==> src/rtl/shift_arbiter_if.sv <==
// shift_arbiter_if: request/result bundle between the lanes, the shared shifter arbiter and the result consumer.
interface shift_arbiter_if #(
  parameter int NUM_REQ       = 4,
  parameter int DATA_WIDTH_IN = 8,
  parameter int SHIFT_AMOUNT  = 16
);
  localparam int SHIFT_BITS     = $clog2(SHIFT_AMOUNT);
  localparam int ID_BITS        = $clog2(NUM_REQ);
  localparam int DATA_WIDTH_OUT = SHIFT_AMOUNT + DATA_WIDTH_IN;
  logic [NUM_REQ-1:0]               req_valid;
  logic [NUM_REQ-1:0]               req_ready;
  logic [NUM_REQ*DATA_WIDTH_IN-1:0] req_data;
  logic [NUM_REQ*SHIFT_BITS-1:0]    req_amount;
  logic [NUM_REQ-1:0]               req_dir;
  logic                             res_valid;
  logic                             res_ready;
  logic [DATA_WIDTH_OUT-1:0]        res_data;
  logic [ID_BITS-1:0]               res_id;
  modport master (
    output req_valid, req_data, req_amount, req_dir, res_ready,
    input  req_ready, res_valid, res_data, res_id
  );
  modport slave (
    input  req_valid, req_data, req_amount, req_dir, res_ready,
    output req_ready, res_valid, res_data, res_id
  );
endinterface

==> src/rtl/shift_arbiter.sv <==
// shift_arbiter: round-robin arbiter sharing one sign-extending shifter, with a registered, backpressured result stage.
module shift_arbiter #(
  parameter int NUM_REQ       = 4,
  parameter int DATA_WIDTH_IN = 8,
  parameter int SHIFT_AMOUNT  = 16
) (
  input logic           clk,
  input logic           rst,
  shift_arbiter_if.slave bus
);
  localparam int SHIFT_BITS     = $clog2(SHIFT_AMOUNT);
  localparam int ID_BITS        = $clog2(NUM_REQ);
  localparam int DATA_WIDTH_OUT = SHIFT_AMOUNT + DATA_WIDTH_IN;
  logic [ID_BITS-1:0]               ptr, off, gnt, ptr_next;
  logic [ID_BITS:0]                 sum;
  logic [2*NUM_REQ-1:0]             dbl;
  logic                             found, accept, dir;
  logic [DATA_WIDTH_IN-1:0]         opd;
  logic [SHIFT_BITS-1:0]            amt;
  logic signed [DATA_WIDTH_OUT-1:0] ext, shifted;
  // Rotate valids so bit 0 is the ptr position; the lowest set bit is the winner's offset.
  always_comb begin
    dbl = {bus.req_valid, bus.req_valid} >> ptr;
    off = '0;
    found = 1'b0;
    for (int i = NUM_REQ - 1; i >= 0; i--)
      if (dbl[i]) begin
        off = ID_BITS'(i);
        found = 1'b1;
      end
    sum = {1'b0, ptr} + {1'b0, off};
    gnt = sum >= (ID_BITS+1)'(NUM_REQ) ? ID_BITS'(sum - (ID_BITS+1)'(NUM_REQ)) : sum[ID_BITS-1:0];
    ptr_next = gnt == ID_BITS'(NUM_REQ - 1) ? '0 : gnt + 1'b1;
    accept = found && (!bus.res_valid || bus.res_ready) && !rst;
    bus.req_ready = accept ? NUM_REQ'(1) << gnt : '0;
    opd = bus.req_data[gnt*DATA_WIDTH_IN +: DATA_WIDTH_IN];
    amt = bus.req_amount[gnt*SHIFT_BITS +: SHIFT_BITS];
    dir = bus.req_dir[gnt];
    ext = {{SHIFT_AMOUNT{opd[DATA_WIDTH_IN-1]}}, opd};
    shifted = dir ? ext << amt : ext >>> amt;
  end
  always_ff @(posedge clk)
    if (rst) begin
      ptr <= '0;
      bus.res_valid <= 1'b0;
      bus.res_data <= '0;
      bus.res_id <= '0;
    end else if (accept) begin
      ptr <= ptr_next;
      bus.res_valid <= 1'b1;
      bus.res_data <= shifted;
      bus.res_id <= gnt;
    end else if (bus.res_ready) begin
      bus.res_valid <= 1'b0;
    end
endmodule

==> src/flat_wrapper.sv <==
// flat-port wrapper written by rule: the top's interface ports become plain ports
module shift_arbiter_flat 
#(
  parameter int NUM_REQ       = 4,
  parameter int DATA_WIDTH_IN = 8,
  parameter int SHIFT_AMOUNT  = 16
)
  (clk, rst, bus_req_valid, bus_req_data, bus_req_amount, bus_req_dir, bus_res_ready, bus_req_ready, bus_res_valid, bus_res_data, bus_res_id);
  shift_arbiter_if #(.NUM_REQ(NUM_REQ), .DATA_WIDTH_IN(DATA_WIDTH_IN), .SHIFT_AMOUNT(SHIFT_AMOUNT)) bus_i ();
  input logic clk;
  input logic rst;
  input wire logic [$bits(bus_i.req_valid)-1:0] bus_req_valid;
  input wire logic [$bits(bus_i.req_data)-1:0] bus_req_data;
  input wire logic [$bits(bus_i.req_amount)-1:0] bus_req_amount;
  input wire logic [$bits(bus_i.req_dir)-1:0] bus_req_dir;
  input wire logic [$bits(bus_i.res_ready)-1:0] bus_res_ready;
  output wire logic [$bits(bus_i.req_ready)-1:0] bus_req_ready;
  output wire logic [$bits(bus_i.res_valid)-1:0] bus_res_valid;
  output wire logic [$bits(bus_i.res_data)-1:0] bus_res_data;
  output wire logic [$bits(bus_i.res_id)-1:0] bus_res_id;
  assign bus_i.req_valid = bus_req_valid;
  assign bus_i.req_data = bus_req_data;
  assign bus_i.req_amount = bus_req_amount;
  assign bus_i.req_dir = bus_req_dir;
  assign bus_i.res_ready = bus_res_ready;
  assign bus_req_ready = bus_i.req_ready;
  assign bus_res_valid = bus_i.res_valid;
  assign bus_res_data = bus_i.res_data;
  assign bus_res_id = bus_i.res_id;
  shift_arbiter #(.NUM_REQ(NUM_REQ), .DATA_WIDTH_IN(DATA_WIDTH_IN), .SHIFT_AMOUNT(SHIFT_AMOUNT)) u_core (.clk(clk), .rst(rst), .bus(bus_i));
endmodule
==> config.mk <==
export PLATFORM = asap7
export DESIGN_NAME = shift_arbiter_flat
export DESIGN_NICKNAME = d
export VERILOG_FILES = /design/src/rtl/shift_arbiter_if.sv /design/src/rtl/shift_arbiter.sv /design/src/flat_wrapper.sv
export SDC_FILE = /design/constraint.sdc
export NUM_CORES = 1
export LEC_CHECK = 0
export ABC_AREA = 1
export BUFFER_PORTS_ARGS = -buffer_cell BUFx3_ASAP7_75t_R
export CAP_MARGIN = 30
export CORE_MARGIN = 0.5
export CORE_UTILIZATION = 54
export CORNER = WC
export CTS_CLUSTER_SIZE = 40
export DETAILED_ROUTE_END_ITERATION = 12
export GPL_ROUTABILITY_DRIVEN = 0
export MAX_ROUTING_LAYER = M5
export PLACE_DENSITY = 0.91
export SYNTH_ARGS = -nofsm -noshare
export SYNTH_HDL_FRONTEND = slang
export SYNTH_SLANG_ARGS = --single-unit
export TNS_END_PERCENT = 1
==> constraint.sdc <==
# times in ps, capacitances in fF
create_clock -name clk -period 720 [get_ports clk]
set_input_delay 36 -clock clk [delete_from_list [all_inputs] [get_ports clk]]
set_output_delay 36 -clock clk [all_outputs]
set_load 2 [all_outputs]
Word-level counts from Yosys, hierarchy flattened

Index checks and enable logic that the tools add are counted.

Memories kept: 0
Bits in registers: 29
Output and inout port bits: 31
Bits in latches: 0
Bits in writable memories: 0
Bits in read-only memories: 0
Logic and storage cells: 38
Bits of input ports: 59

Multiplexer cells: 16
Divide/modulo/power cells: 0
Bitwise logic cells: 0
Add/sub/neg operators: 3
Magnitude comparators: 2
Equality and inequality tests: 1
$mul: 0
Shift operators: 6
Reductions and logical operators: 6

Operator list:

| cell                  | count |
|---|---|
| $shiftx A32 B6 Y8     | 1 |
| $mux W24              | 1 |
| $shl A24 B4 Y24       | 1 |
| $sshr A8 B4 Y24       | 1 |
| $shiftx A16 B5 Y4     | 1 |
| $mux W2               | 6 |
| $shr A8 B2 Y4         | 1 |
| $mux W1               | 7 |
| $mux W4               | 1 |
| $shl A1 B2 Y4 const A | 1 |
| $add A2 B2 Y3         | 1 |
| $ge A3 B3 Y1 const B  | 1 |
| $lt A2 B3 Y1 const B  | 1 |
| $add A2 B1 Y2 const B | 1 |
| $bmux W1 S2           | 1 |
| $eq A2 B2 Y1 const B  | 1 |
| $logic_and A1 B1 Y1   | 2 |
| $logic_not A1 Y1      | 2 |
| $reduce_bool A2 Y1    | 1 |
| $sub A2 B1 Y2 const B | 1 |
| $logic_or A1 B1 Y1    | 1 |

Logic depth before layout (Yosys ltp)

Gate-level depths: netlist of the first run.

Word-level depth: 11
Depth in mapped cells: 18
Gate-level depth less buffers: 16

Worst setup path after synthesis of the first run

OpenSTA, ideal clock, no wires.

Kind: flip-flop to flip-flop
Start point: register u_core.ptr[0]
End point: register, netlist name u_core.bus.res_data[4]
Library setup time: 30.0 ps
Cell stages (with the launch flop): 18
Arrival time: 658.2 ps
Path slack: 31.8 ps
Data required time: 690.0 ps
Clock period less this slack: 688.2 ps
Path buffers: 2
Cells stage by stage: DFFHQNx1 -> BUFx12f -> NAND2x1 -> AOI21x1 -> NOR2x2 -> INVx2 -> NOR3x1 -> OAI21x1 -> NAND2x2 -> BUFx12f -> NAND2x1 -> NAND2x2 -> NAND2x1 -> NAND2x1 -> NAND2x1 -> NAND3x1 -> AOI21x1 -> AOI21x1

Longest elaborated chain between the ends: 11
Elaborated cells between the ends (all ways): 22
Those cells by class: 2 x add/sub; 1 x order compare; 5 x shift; 12 x mux; 2 x reduce/logical

Ends and longest elaborated chain:

| item                                          | line                | source |
|---|---|---|
| start: declaration                            | shift_arbiter.sv:14 | `logic [ID_BITS-1:0] ptr, off, gnt, ptr_next;` |
| start signal: assignment                      | shift_arbiter.sv:49 | `ptr <= ptr_next;` |
| $shr A8 B2 Y4                                 | shift_arbiter.sv:23 | `dbl = {bus.req_valid, bus.req_valid} >> ptr;` |
| $mux W2 (4 in a row)                          | shift_arbiter.sv:27 | `if (dbl[i]) begin` |
| $add A2 B2 Y3                                 | shift_arbiter.sv:31 | `sum = {1'b0, ptr} + {1'b0, off};` |
| $ge A3 B3 Y1 or $sub A2 B1 Y2 (tied branches) | shift_arbiter.sv:32 | `gnt = sum >= (ID_BITS+1)'(NUM_REQ) ? ID_BITS'(sum - (ID_BITS+1)'(NUM_REQ)) : sum[ID_BITS-1:0];` |
| $mux W2                                       | shift_arbiter.sv:32 |  |
| $shiftx A32 B6 Y8 (tied with other cells)     | shift_arbiter.sv:36 | `opd = bus.req_data[gnt*DATA_WIDTH_IN +: DATA_WIDTH_IN];` |
| $sshr A8 B4 Y24 (tied with other cells)       | shift_arbiter.sv:40 | `shifted = dir ? ext << amt : ext >>> amt;` |
| $mux W24                                      | shift_arbiter.sv:40 |  |

Parallel ways exist; a longest one is shown, timed or not. The select of a mux whose other input is x is not followed.
A chain may end at the register's enable or synchronous reset.

Worst setup path in the final report of the first run

Start point: register u_core.ptr[0]
End point: register, netlist name u_core.bus.res_data[15]

Longest elaborated chain between the ends: 11
Elaborated cells between the ends (all ways): 22
Those cells by class: 2 x add/sub; 1 x order compare; 5 x shift; 12 x mux; 2 x reduce/logical

Ends and longest elaborated chain:

| item                                          | line |
|---|---|
| $shr A8 B2 Y4                                 | shift_arbiter.sv:23 |
| $mux W2 (4 in a row)                          | shift_arbiter.sv:27 |
| $add A2 B2 Y3                                 | shift_arbiter.sv:31 |
| $ge A3 B3 Y1 or $sub A2 B1 Y2 (tied branches) | shift_arbiter.sv:32 |
| $mux W2                                       | shift_arbiter.sv:32 |
| $shiftx A32 B6 Y8 (tied with other cells)     | shift_arbiter.sv:36 |
| $sshr A8 B4 Y24 (tied with other cells)       | shift_arbiter.sv:40 |
| $mux W24                                      | shift_arbiter.sv:40 |

Parallel ways exist; a longest one is shown, timed or not. The select of a mux whose other input is x is not followed.

==> results of run 1 <==
==> routing by layer <==
metal	share of wire (%)	wire (µm)	up-vias
M1	-	-	1743
M2	36	411	2260
M3	54	619	285
M4	8.8	102	41
M5	2.0	23	0
M6	0	0	0
M7	0	0	-
==> worst min-delay path: cells and delay by family <==
kind | cells | cell delay [ps]
buf+inv | 2 | 65
compound gates | 1 | 22
==> synthesized netlist by cell type (6+ instances only) <==
master / number / area share, %
NAND2x1: 69 / 12
NOR2x1: 30 / 5.2
AND3x1: 16 / 2.8
BUFx6f: 7 / 2.0
OAI21x1: 69 / 16
AO21x1: 11 / 1.9
OA21x2: 33 / 6.7
BUFx2: 11 / 1.6
INVx1: 47 / 4.1
DFFHQNx1: 28 / 16
AOI21x1: 64 / 15
NAND2x2: 9 / 2.6
AND2x2: 25 / 4.4
NAND3x1: 6 / 1.9
==> flip-flops by register name (all words and copies together), names as in the netlist <==
signal and cells:
u_core.bus.res_id 2, u_core.bus.res_data 23, u_core.bus.res_valid 1, u_core.ptr 2
==> worst max-delay path by stage <==
stage | start | end | slack, ps | depth (start not counted)
2_1_floorplan | u_core.ptr[0]$_SDFFE_PP0P_ | u_core.bus.res_data[4]$_SDFFE_PP0P_ | 32 | 17
3_3_place_gp | u_core.ptr[0]$_SDFFE_PP0P_ | u_core.bus.res_data[13]$_SDFFE_PP0P_ | 17 | 16
3_5_place_dp | u_core.ptr[0]$_SDFFE_PP0P_ | u_core.bus.res_data[11]$_SDFFE_PP0P_ | 0.3 | 17
4_1_cts | u_core.ptr[0]$_SDFFE_PP0P_ | u_core.bus.res_data[11]$_SDFFE_PP0P_ | 0.3 | 16
5_1_grt | u_core.ptr[0]$_SDFFE_PP0P_ | u_core.bus.res_data[8]$_SDFFE_PP0P_ | -25 | 19
6_report | u_core.ptr[0]$_SDFFE_PP0P_ | u_core.bus.res_data[15]$_SDFFE_PP0P_ | -0.7 | 17
==> what timing repair did <==
action	4_1_cts	5_1_grt
hold buffers	2	0
endpoints found under the hold margin	2	0
pin swaps	0	28
setup buffers	0	36
gates cloned	0	3
setup endpoints to repair	21	22
resized for setup	5	47
==> layout make-up <==
class	count	area (µm²)
Clock buffer	4	0.3353
Fill cell	418	25.59
Multi-Input combinational cell	348	38.43
Sequential cell	28	8.165
Timing Repair Buffer	147	13.24
Tap cell	70	2.041
Inverter	53	2.522
==> metrics by stage <==
stage / hold slack (ps) / TNS [ps]
finish: 14.70 / -0.6852
global route: 15.14 / -387.5
CTS: 13.43 / 0
detailed placement: 88.94 / 0
global placement: 88.16 / 0
floorplan: 65.51 / 0
==> kinds of logic after synthesis <==
logic type,after synthesis
compound gates,180
buf+inv,79
flops,28
simple gates,167
==> metrics, run 1 <==
status finished with violations; violated checks negative setup slack; slew of the pin with the lowest slew margin 104.1 ps; family of cells with the greatest summed delay on the critical path compound AO/OA/AOI/OAI gates; Simple-Gate Fraction of Synth Area 32.75%; Startpoint Class flip-flop; r2r setup slk -0.7 ps; YS warnings 1; Final HPWL DP 842.1 µm; fin crit share 100.1%; #FFs+latches synth 28; arrival time worst endpoint slightly below 800 ps; largest net degree at the start of global routing 26; Mapped Cells 454; M4 Use GR between 1.5 and 2%; chip width 10.63 µm; Cell Chain, Critical Path BUFx6f > INVx3 > NAND2x1 > AOI21x1 > NOR2x1 > AOI21x1 > OAI21x1 > BUFx3 > NAND2x2 > NAND2x1 > AO21x2 > NAND2x2 > BUFx2 > OAI21x1 > AOI21x1 > OAI21x1 > AOI21x1; Die Ht between 10 and 15 µm; distinct cell type count after synthesis 27; clock skew between 8 and 9 ps; placed instance area 58.63 µm²; GRT Max-Usage Layer M2; worst r2r src u_core.ptr[0]$_SDFFE_PP0P_; Critical-path top delay cell DFFHQNx1; most frequent cells in the layout BUFx3 (99), OAI21x1 (69), AOI21x1 (64), NAND2x1 (49), INVx1 (43); reg-to-reg critical path endpoint u_core.bus.res_data[15]$_SDFFE_PP0P_; WHS Path Cells 3; M2 Resource Use GR 26.35%; WHS Endpoint u_core.bus.res_id[1]$_SDFFE_PP0P_; Synthesized Nets 513; ys flop type DFFHQNx1; Min-Delay Startpoint rst; CTS buffer count 3; DR vias 4329; final cell count without fillers 650; total gr overflow 0; clock-pin slew on the worst setup and hold paths 74 ps; post-synthesis compound-gate area fraction 40.26%; H-tree depth 1; Initial Util 55.50%; die area between 100 and 150 µm²; Worst Reg2Reg Path Length in Cells 17; adder-cell share of the synthesized area 0%; Buffers on Ports between 80 and 90; Setup WS post-layout -0.6852 ps; xor/xnor share of the synthesized area 0%; slowest stage delay, CP 103 ps; routed vias/inst around 6.7; most common cell after layout, fill and taps aside BUFx3; largest family of logic cells by synthesized area compound AO/OA/AOI/OAI gates; Core ar. about 90 µm²; Skew-Pair Late Insertion Delay ~80 ps; Avg Synthesized Cell Area about 0.11 µm²; antenna-violating nets left 0; min-delay worst type input port to flip-flop; WL/cell ~1.8 µm; RSZ-0062 raised after global routing true; CP Class flip-flop to flip-flop; n_diodes 0; Slew HR 67.45%; f_max 1388 MHz; Nets 640; GR Layer Usage M3 23.84%; max-cap violation count 0; Worst Setup End Kind flip-flop; WL final 1157 µm; Setup-failing EPs final 1; Layout area overhead 29.14%; vias in the first global route 3895; Residual DRC 0; CTS tree built; post-route design area 64.74 µm²; Post-Syn Area roughly 50 µm²; Max FO, Critical Path 10; Worst Path Required 776 ps; placed insts 605; Longest Clk Path Bufs 2; Sink Count 28; drt first pass iters 4; Period minus WS final around 720 ps; I/O pin total 90; Final Hold Viols 0; # rows 35; Worst path most repeated cell AOI21x1; first-pass GRT wire length around 1700 µm; pre-CTS WS roughly 0.30 ps; fin util between 70 and 80%; Max Transition Viols Final 0; ys async rst share 0%; share of cells above drive strength 1 a little under half; gr usage total around 14%; Seq/Total Area, Yosys 16.29%; DR iter-0 viols 41; Root Driver BUFx2; CP Buf/Inv Count 4
Power of run 1 is left out: the tool's default activity adds up to more than one toggle a clock period on the data nets, which glitch-free logic cannot reach.
==> run 2, diff against run 1 <==
Settings changed: BUFFER_PORTS_ARGS -buffer_cell BUFx3_ASAP7_75t_R to unset, DONT_BUFFER_PORTS set to 1, PLACE_DENSITY 0.91 to 0.82, SLEW_MARGIN set to 20.
==> run 2 against run 1 <==
The run now ends clean. Clock-buffer cell count down 1. Maximum frequency up 3.1%. Design area fell by 17%. Highest routed layer unchanged.
==> metrics, run 2 (same netlist as run 1, synthesis figures left out) <==
status finished, final reports clean; most frequent cells in the layout OAI21x1 (69), NAND2x1 (68), AOI21x1 (64), INVx1 (46), OA21x2 (33); RSZ-0062 raised after global routing true; routed vias/inst 7.037; H-tree depth 1; slowest stage delay, CP 94 ps; WL/cell about 1.8 µm; Period minus WS final about 700 ps; chip width 10.63 µm; WL M2 around 370 µm; DR vias 3835; f_max 1431 MHz; DR iter-0 viols 55; most common cell after layout, fill and taps aside OAI21x1; Die Ht 10.63 µm; Final HPWL DP between 800 and 900 µm; Critical-path top delay cell DFFHQNx1; Regs by FF count u_core.bus.res_data x23, u_core.bus.res_id x2, u_core.ptr x2; Core ar. 90.32 µm²; clock-pin slew on the worst setup and hold paths 71 ps; vias in the first global route 3601; Startpoint Class flip-flop; # rows 35; gr usage total 14.11%; slew of the pin with the lowest slew margin 147.3 ps; max-cap violation count 0; Longest Clk Path Bufs 2; CTS buffer count 3; Setup-failing EPs final 0; first-pass GRT wire length 1611 µm; Sink Count 28; M4 wire len ~91 µm; antenna-violating nets left 0; total gr overflow 0; share of cells above drive strength 1 28.00%; Nets between 500 and 600; Layout area overhead 7.214%; CTS tree built; Skew-Pair Late Insertion Delay around 77 ps; drt first pass iters 2; Max Transition Viols Final 0; n_diodes 0; min-delay worst type input port to flip-flop; Slew HR 53.98%; Max FO, Critical Path 13; max reg flops 23; routed wl M3 ~500 µm; WL final around 1000 µm; post-route design area 53.74 µm²; arrival time worst endpoint 759 ps; CP Class flip-flop to flip-flop; Root Driver BUFx2; Cell Chain, Critical Path BUFx6f > INVx3 > NAND2x1 > AOI21x1 > NOR2x2 > NAND2x2 > NOR3x1 > OAI21x1 > NAND2x2 > BUFx2 > AO21x1 > NAND2x1 > BUFx4f > NAND2x1 > AOI21x1 > OAI21x1 > AOI21x1; largest net degree at the start of global routing 29; Residual DRC 0; Worst Setup End Kind flip-flop; Biggest register u_core.bus.res_data; max layer used M5; clock skew approximately 6 ps; Buffers on Ports 0; Final Hold Viols 0; placed instance area 51.41 µm²; I/O pin total 90; Initial Util between 50% and 60%; setup TNS 0 ps; Worst Path Required 780 ps; die area 113.1 µm²; fin crit share 97.09%
run 2: per-layer routing:
layer,up-vias,track usage [%]
M1,1533,-
M2,2027,26.37
M3,238,22.06
M4,37,1.482
M5,0,2.732
M6,0,-
M7,-,-
run 2: final cells by class:
class                   instances  area, µm²
well taps                      70      2.041
clock buffers                   3     0.2187
repair buffers                 42      3.835
multi-input cells             348      36.93
flip-flops and latches         28      8.165
inverters                      53      2.479
fillers                       477      36.58
clock inverters                 1    0.07290
run 2: final timing paths:
kind,from,slack [ps],to,cells after the start
max,u_core.ptr[0]$_SDFFE_PP0P_,21,u_core.bus.res_data[1]$_SDFFE_PP0P_,17
min,bus_res_ready,22,u_core.bus.res_valid$_SDFFE_PP0P_,4
max reg2reg,u_core.ptr[0]$_SDFFE_PP0P_,21,u_core.bus.res_data[1]$_SDFFE_PP0P_,17
min reg2reg,u_core.bus.res_data[16]$_SDFFE_PP0P_,100,u_core.bus.res_data[16]$_SDFFE_PP0P_,2
run 2: timing repair:
action                                 in CTS  in global routing
setup endpoints to repair                  20                 22
resized for setup                           4                  8
endpoints found under the hold margin      26                  0
gates cloned                                0                  1
setup buffers                               0                 15
pin swaps                                   0                 11
hold buffers                                4                  0
run 2: per-stage QoR:
step | std cells | hold slack [ps] | util, % | worst slack (ps)
2_1_floorplan | 454 | 65.51 | - | 31.82
3_3_place_gp | 521 | 30.02 | 56.92 | 13.29
3_5_place_dp | 521 | 31.47 | 56.92 | -2.442
4_1_cts | 529 | 20.47 | 57.80 | 4.681
5_1_grt | 545 | 19.12 | 59.50 | -4.250
6_report | 545 | 22.03 | 59.50 | 20.95
run 2: critical path: cells and delay by family, from the launching register on:
| family | cells | cell delay [ps] |
|---|---|---|
| AOI/OAI and AO/OA | 6 | 170 |
| and+or+nand+nor | 7 | 249 |
| buffers and inverters | 4 | 162 |
| DFF | 1 | 94 |
Power of run 2 is left out for the same reason.
==> run 3, diff against run 2 <==
Settings changed: ABC_AREA 1 to unset, CORE_ASPECT_RATIO set to 0.75.
==> run 3 against run 2 <==
Clock skew up 2.0 ps. Wire length down 9.5%. Design area down 25%. Critical path depth down 6. Die area down 18%. Critical path type unchanged.
==> metrics, run 3 <==
status finished, final reports clean; routed vias/inst about 8.5; sequential share of power around 28%; ys flop type DFFHQNx1; Max VDD drop 1403 µV; Max FO, Critical Path 14; pre-CTS WS 50.08 ps; drt first pass iters 4; most common cell in the synthesized netlist AND2x2; CTS tree built; Regs by FF count u_core.bus.res_data x23, u_core.bus.res_id x2, u_core.ptr x2; max-cap violation count 0; Biggest register u_core.bus.res_data; CTS buffer count 3; gr usage total 15.42%; Setup WS post-layout 32.94 ps; top post-synthesis cells by count AND2x2 (42), INVx1 (34), OR3x1 (34); ys async rst share 0%; FILL cells slightly below 400; top cell type by total area after synthesis DFFHQNx1; clock-pin slew on the worst setup and hold paths 73 ps; CP Class flip-flop to flip-flop; sw frac 41.49%; Worst Setup End Kind flip-flop; setup TNS 0 ps; Root Driver BUFx2; r2r setup slk 33 ps; Sink Count 28; H-tree depth 1; Worst Path Required 781 ps; Setup-failing EPs final 0; Slew HR 42.47%; total gr overflow 0; Residual DRC 0; Avg Synthesized Cell Area 0.1126 µm²; n_diodes 0; WL/cell 2.255 µm; DR iter-0 viols 127; arrival time worst endpoint 748 ps; #FFs+latches synth 28; largest net degree at the start of global routing 25; chip width 10.98 µm; first-pass GRT wire length 1456 µm; RSZ-0062 raised after global routing false; WHS Path Cells 2; DR vias 3414; Layout area overhead 0.6516%; max reg flops 23; most frequent cells in the layout AND2x2 (42), INVx1 (34), OR3x1 (34), DFFHQNx1 (28), OA21x2 (27); most common cell after layout, fill and taps aside AND2x2; Max Transition Viols Final 0; fin crit share between 90% and 100%; YS warnings 1; setup bufs post-CTS 0; min-delay worst type input port to flip-flop; Startpoint Class flip-flop; Int Power 110.8 µW; Final HPWL DP ~720 µm; # rows 27; Initial Util 55.94%; Mapped Cells around 360; Skew-Pair Late Insertion Delay approximately 79 ps; Yosys top cell area share 20.26%; max layer used M5; f_max ~1500 MHz; Post-Syn Area 40.30 µm²; Period minus WS final 687.1 ps; PD cells 4685 nW/µm²; routed wl M3 around 390 µm; distinct cell type count after synthesis 35; M4 wire len 158 µm; Longest Clk Path Bufs 2; Synthesized Nets 417; Fin Hold WS between 9 and 10 ps; Psw ~79 µW; WL final 902 µm; combinational share of power 64.0%; Die Ht 8.481 µm; Worst Reg2Reg Path Length in Cells 11; largest cells by area after synthesis DFFHQNx1 (20%), AND2x2 (9.1%), OR3x1 (7.4%); antenna-violating nets left 0; Nets ~410; Static Leak 426.9 nW; Buffers on Ports 0; WL M2 between 300 and 400 µm; Clk network pwr share 7.9%; slew of the pin with the lowest slew margin roughly 180 ps; share of cells above drive strength 1 37.86%; I/O pin total 90; vias in the first global route 3123; die area 93.08 µm²; Core ar. 72.04 µm²; Seq/Total Area, Yosys between 20% and 30%; clock skew 7.960 ps; Final Hold Viols 0
[run 3: changes by cell type after synthesis, moves of 13 or more]
| cell | delta |
|---|---|
| NOR2x1 | -17 |
| AND2x2 | +17 |
| AO221x1 | +18 |
| OA211x2 | +15 |
| INVx1 | -13 |
| OR2x2 | +14 |
| OR3x1 | +33 |
| AOI21x1 | -58 |
| AO21x1 | +15 |
| NAND2x1 | -65 |
| OAI21x1 | -64 |
[run 3: critical path, stage by stage, from the launching register on]
cell,delay (ps)
DFFHQNx1,124
NAND2x1,54
AO21x1,56
OA31x2,68
BUFx2,50
AO221x1,47
AND3x1,48
BUFx2,66
AND2x2,45
AO31x2,36
AO221x1,37
OA21x2,32
[run 3: logic make-up after synthesis]
group	after synthesis	share of synthesized area, %
AO/OA/AOI/OAI	128	38.17
XOR/XNOR	1	0.3980
buffers and inverters	62	9.768
flip-flops	28	20.26
AND/OR/NAND/NOR	139	31.40
[run 3: path summary, 6_finish.rpt]
check,to,start
max,u_core.bus.res_data[12]$_SDFFE_PP0P_,u_core.ptr[0]$_SDFFE_PP0P_
max reg2reg,u_core.bus.res_data[12]$_SDFFE_PP0P_,u_core.ptr[0]$_SDFFE_PP0P_
min reg2reg,u_core.bus.res_data[17]$_SDFFE_PP0P_,u_core.bus.res_data[17]$_SDFFE_PP0P_
min,u_core.bus.res_valid$_SDFFE_PP0P_,bus_req_valid[3]
[run 3: power by group through the flow]
stage	registers (mW)	logic, mW	clock network [mW]
after global placement	0.0551	0.118	0
after floorplan	0.0549	0.114	0
final	0.0536	0.122	0.0149
after CTS	0.0536	0.120	0.0151
after detailed placement	0.0551	0.119	0
after global routing	0.0541	0.126	0.0157
[run 3: metrics by stage]
step,cell area (µm²),std cells,power (mW),util [%]
2_1_floorplan,40.30,358,0.1688,-
3_3_place_gp,40.05,393,0.1733,55.60
3_5_place_dp,40.05,393,0.1746,55.60
4_1_cts,40.56,400,0.1890,56.30
5_1_grt,40.56,400,0.1962,56.30
6_report,40.56,400,0.1900,56.30
[run 3: layout make-up]
class | count | area (µm²) | area share [%]
inverter | 36 | 1.604 | 3.954
tap | 54 | 1.575 | 3.882
timing repair buffer | 10 | 0.7290 | 1.797
sequential | 28 | 8.165 | 20.13
clock buffer | 3 | 0.2187 | 0.5392
clock inverter | 1 | 0.07290 | 0.1797
multi-input combinational | 268 | 28.20 | 69.52
[run 3: routing by layer]
metal,vias up,global-route usage (%)
M7,-,-
M6,0,-
M5,0,3.319
M4,66,5.572
M3,370,21.65
M2,1690,27.53
M1,1288,-
[run 3: what timing repair did]
item,4_1_cts,5_1_grt
hold buffers,3,0
gates resized for setup,0,0
hold endpoints to repair,16,0
Power figures use the tool's default switching activity.
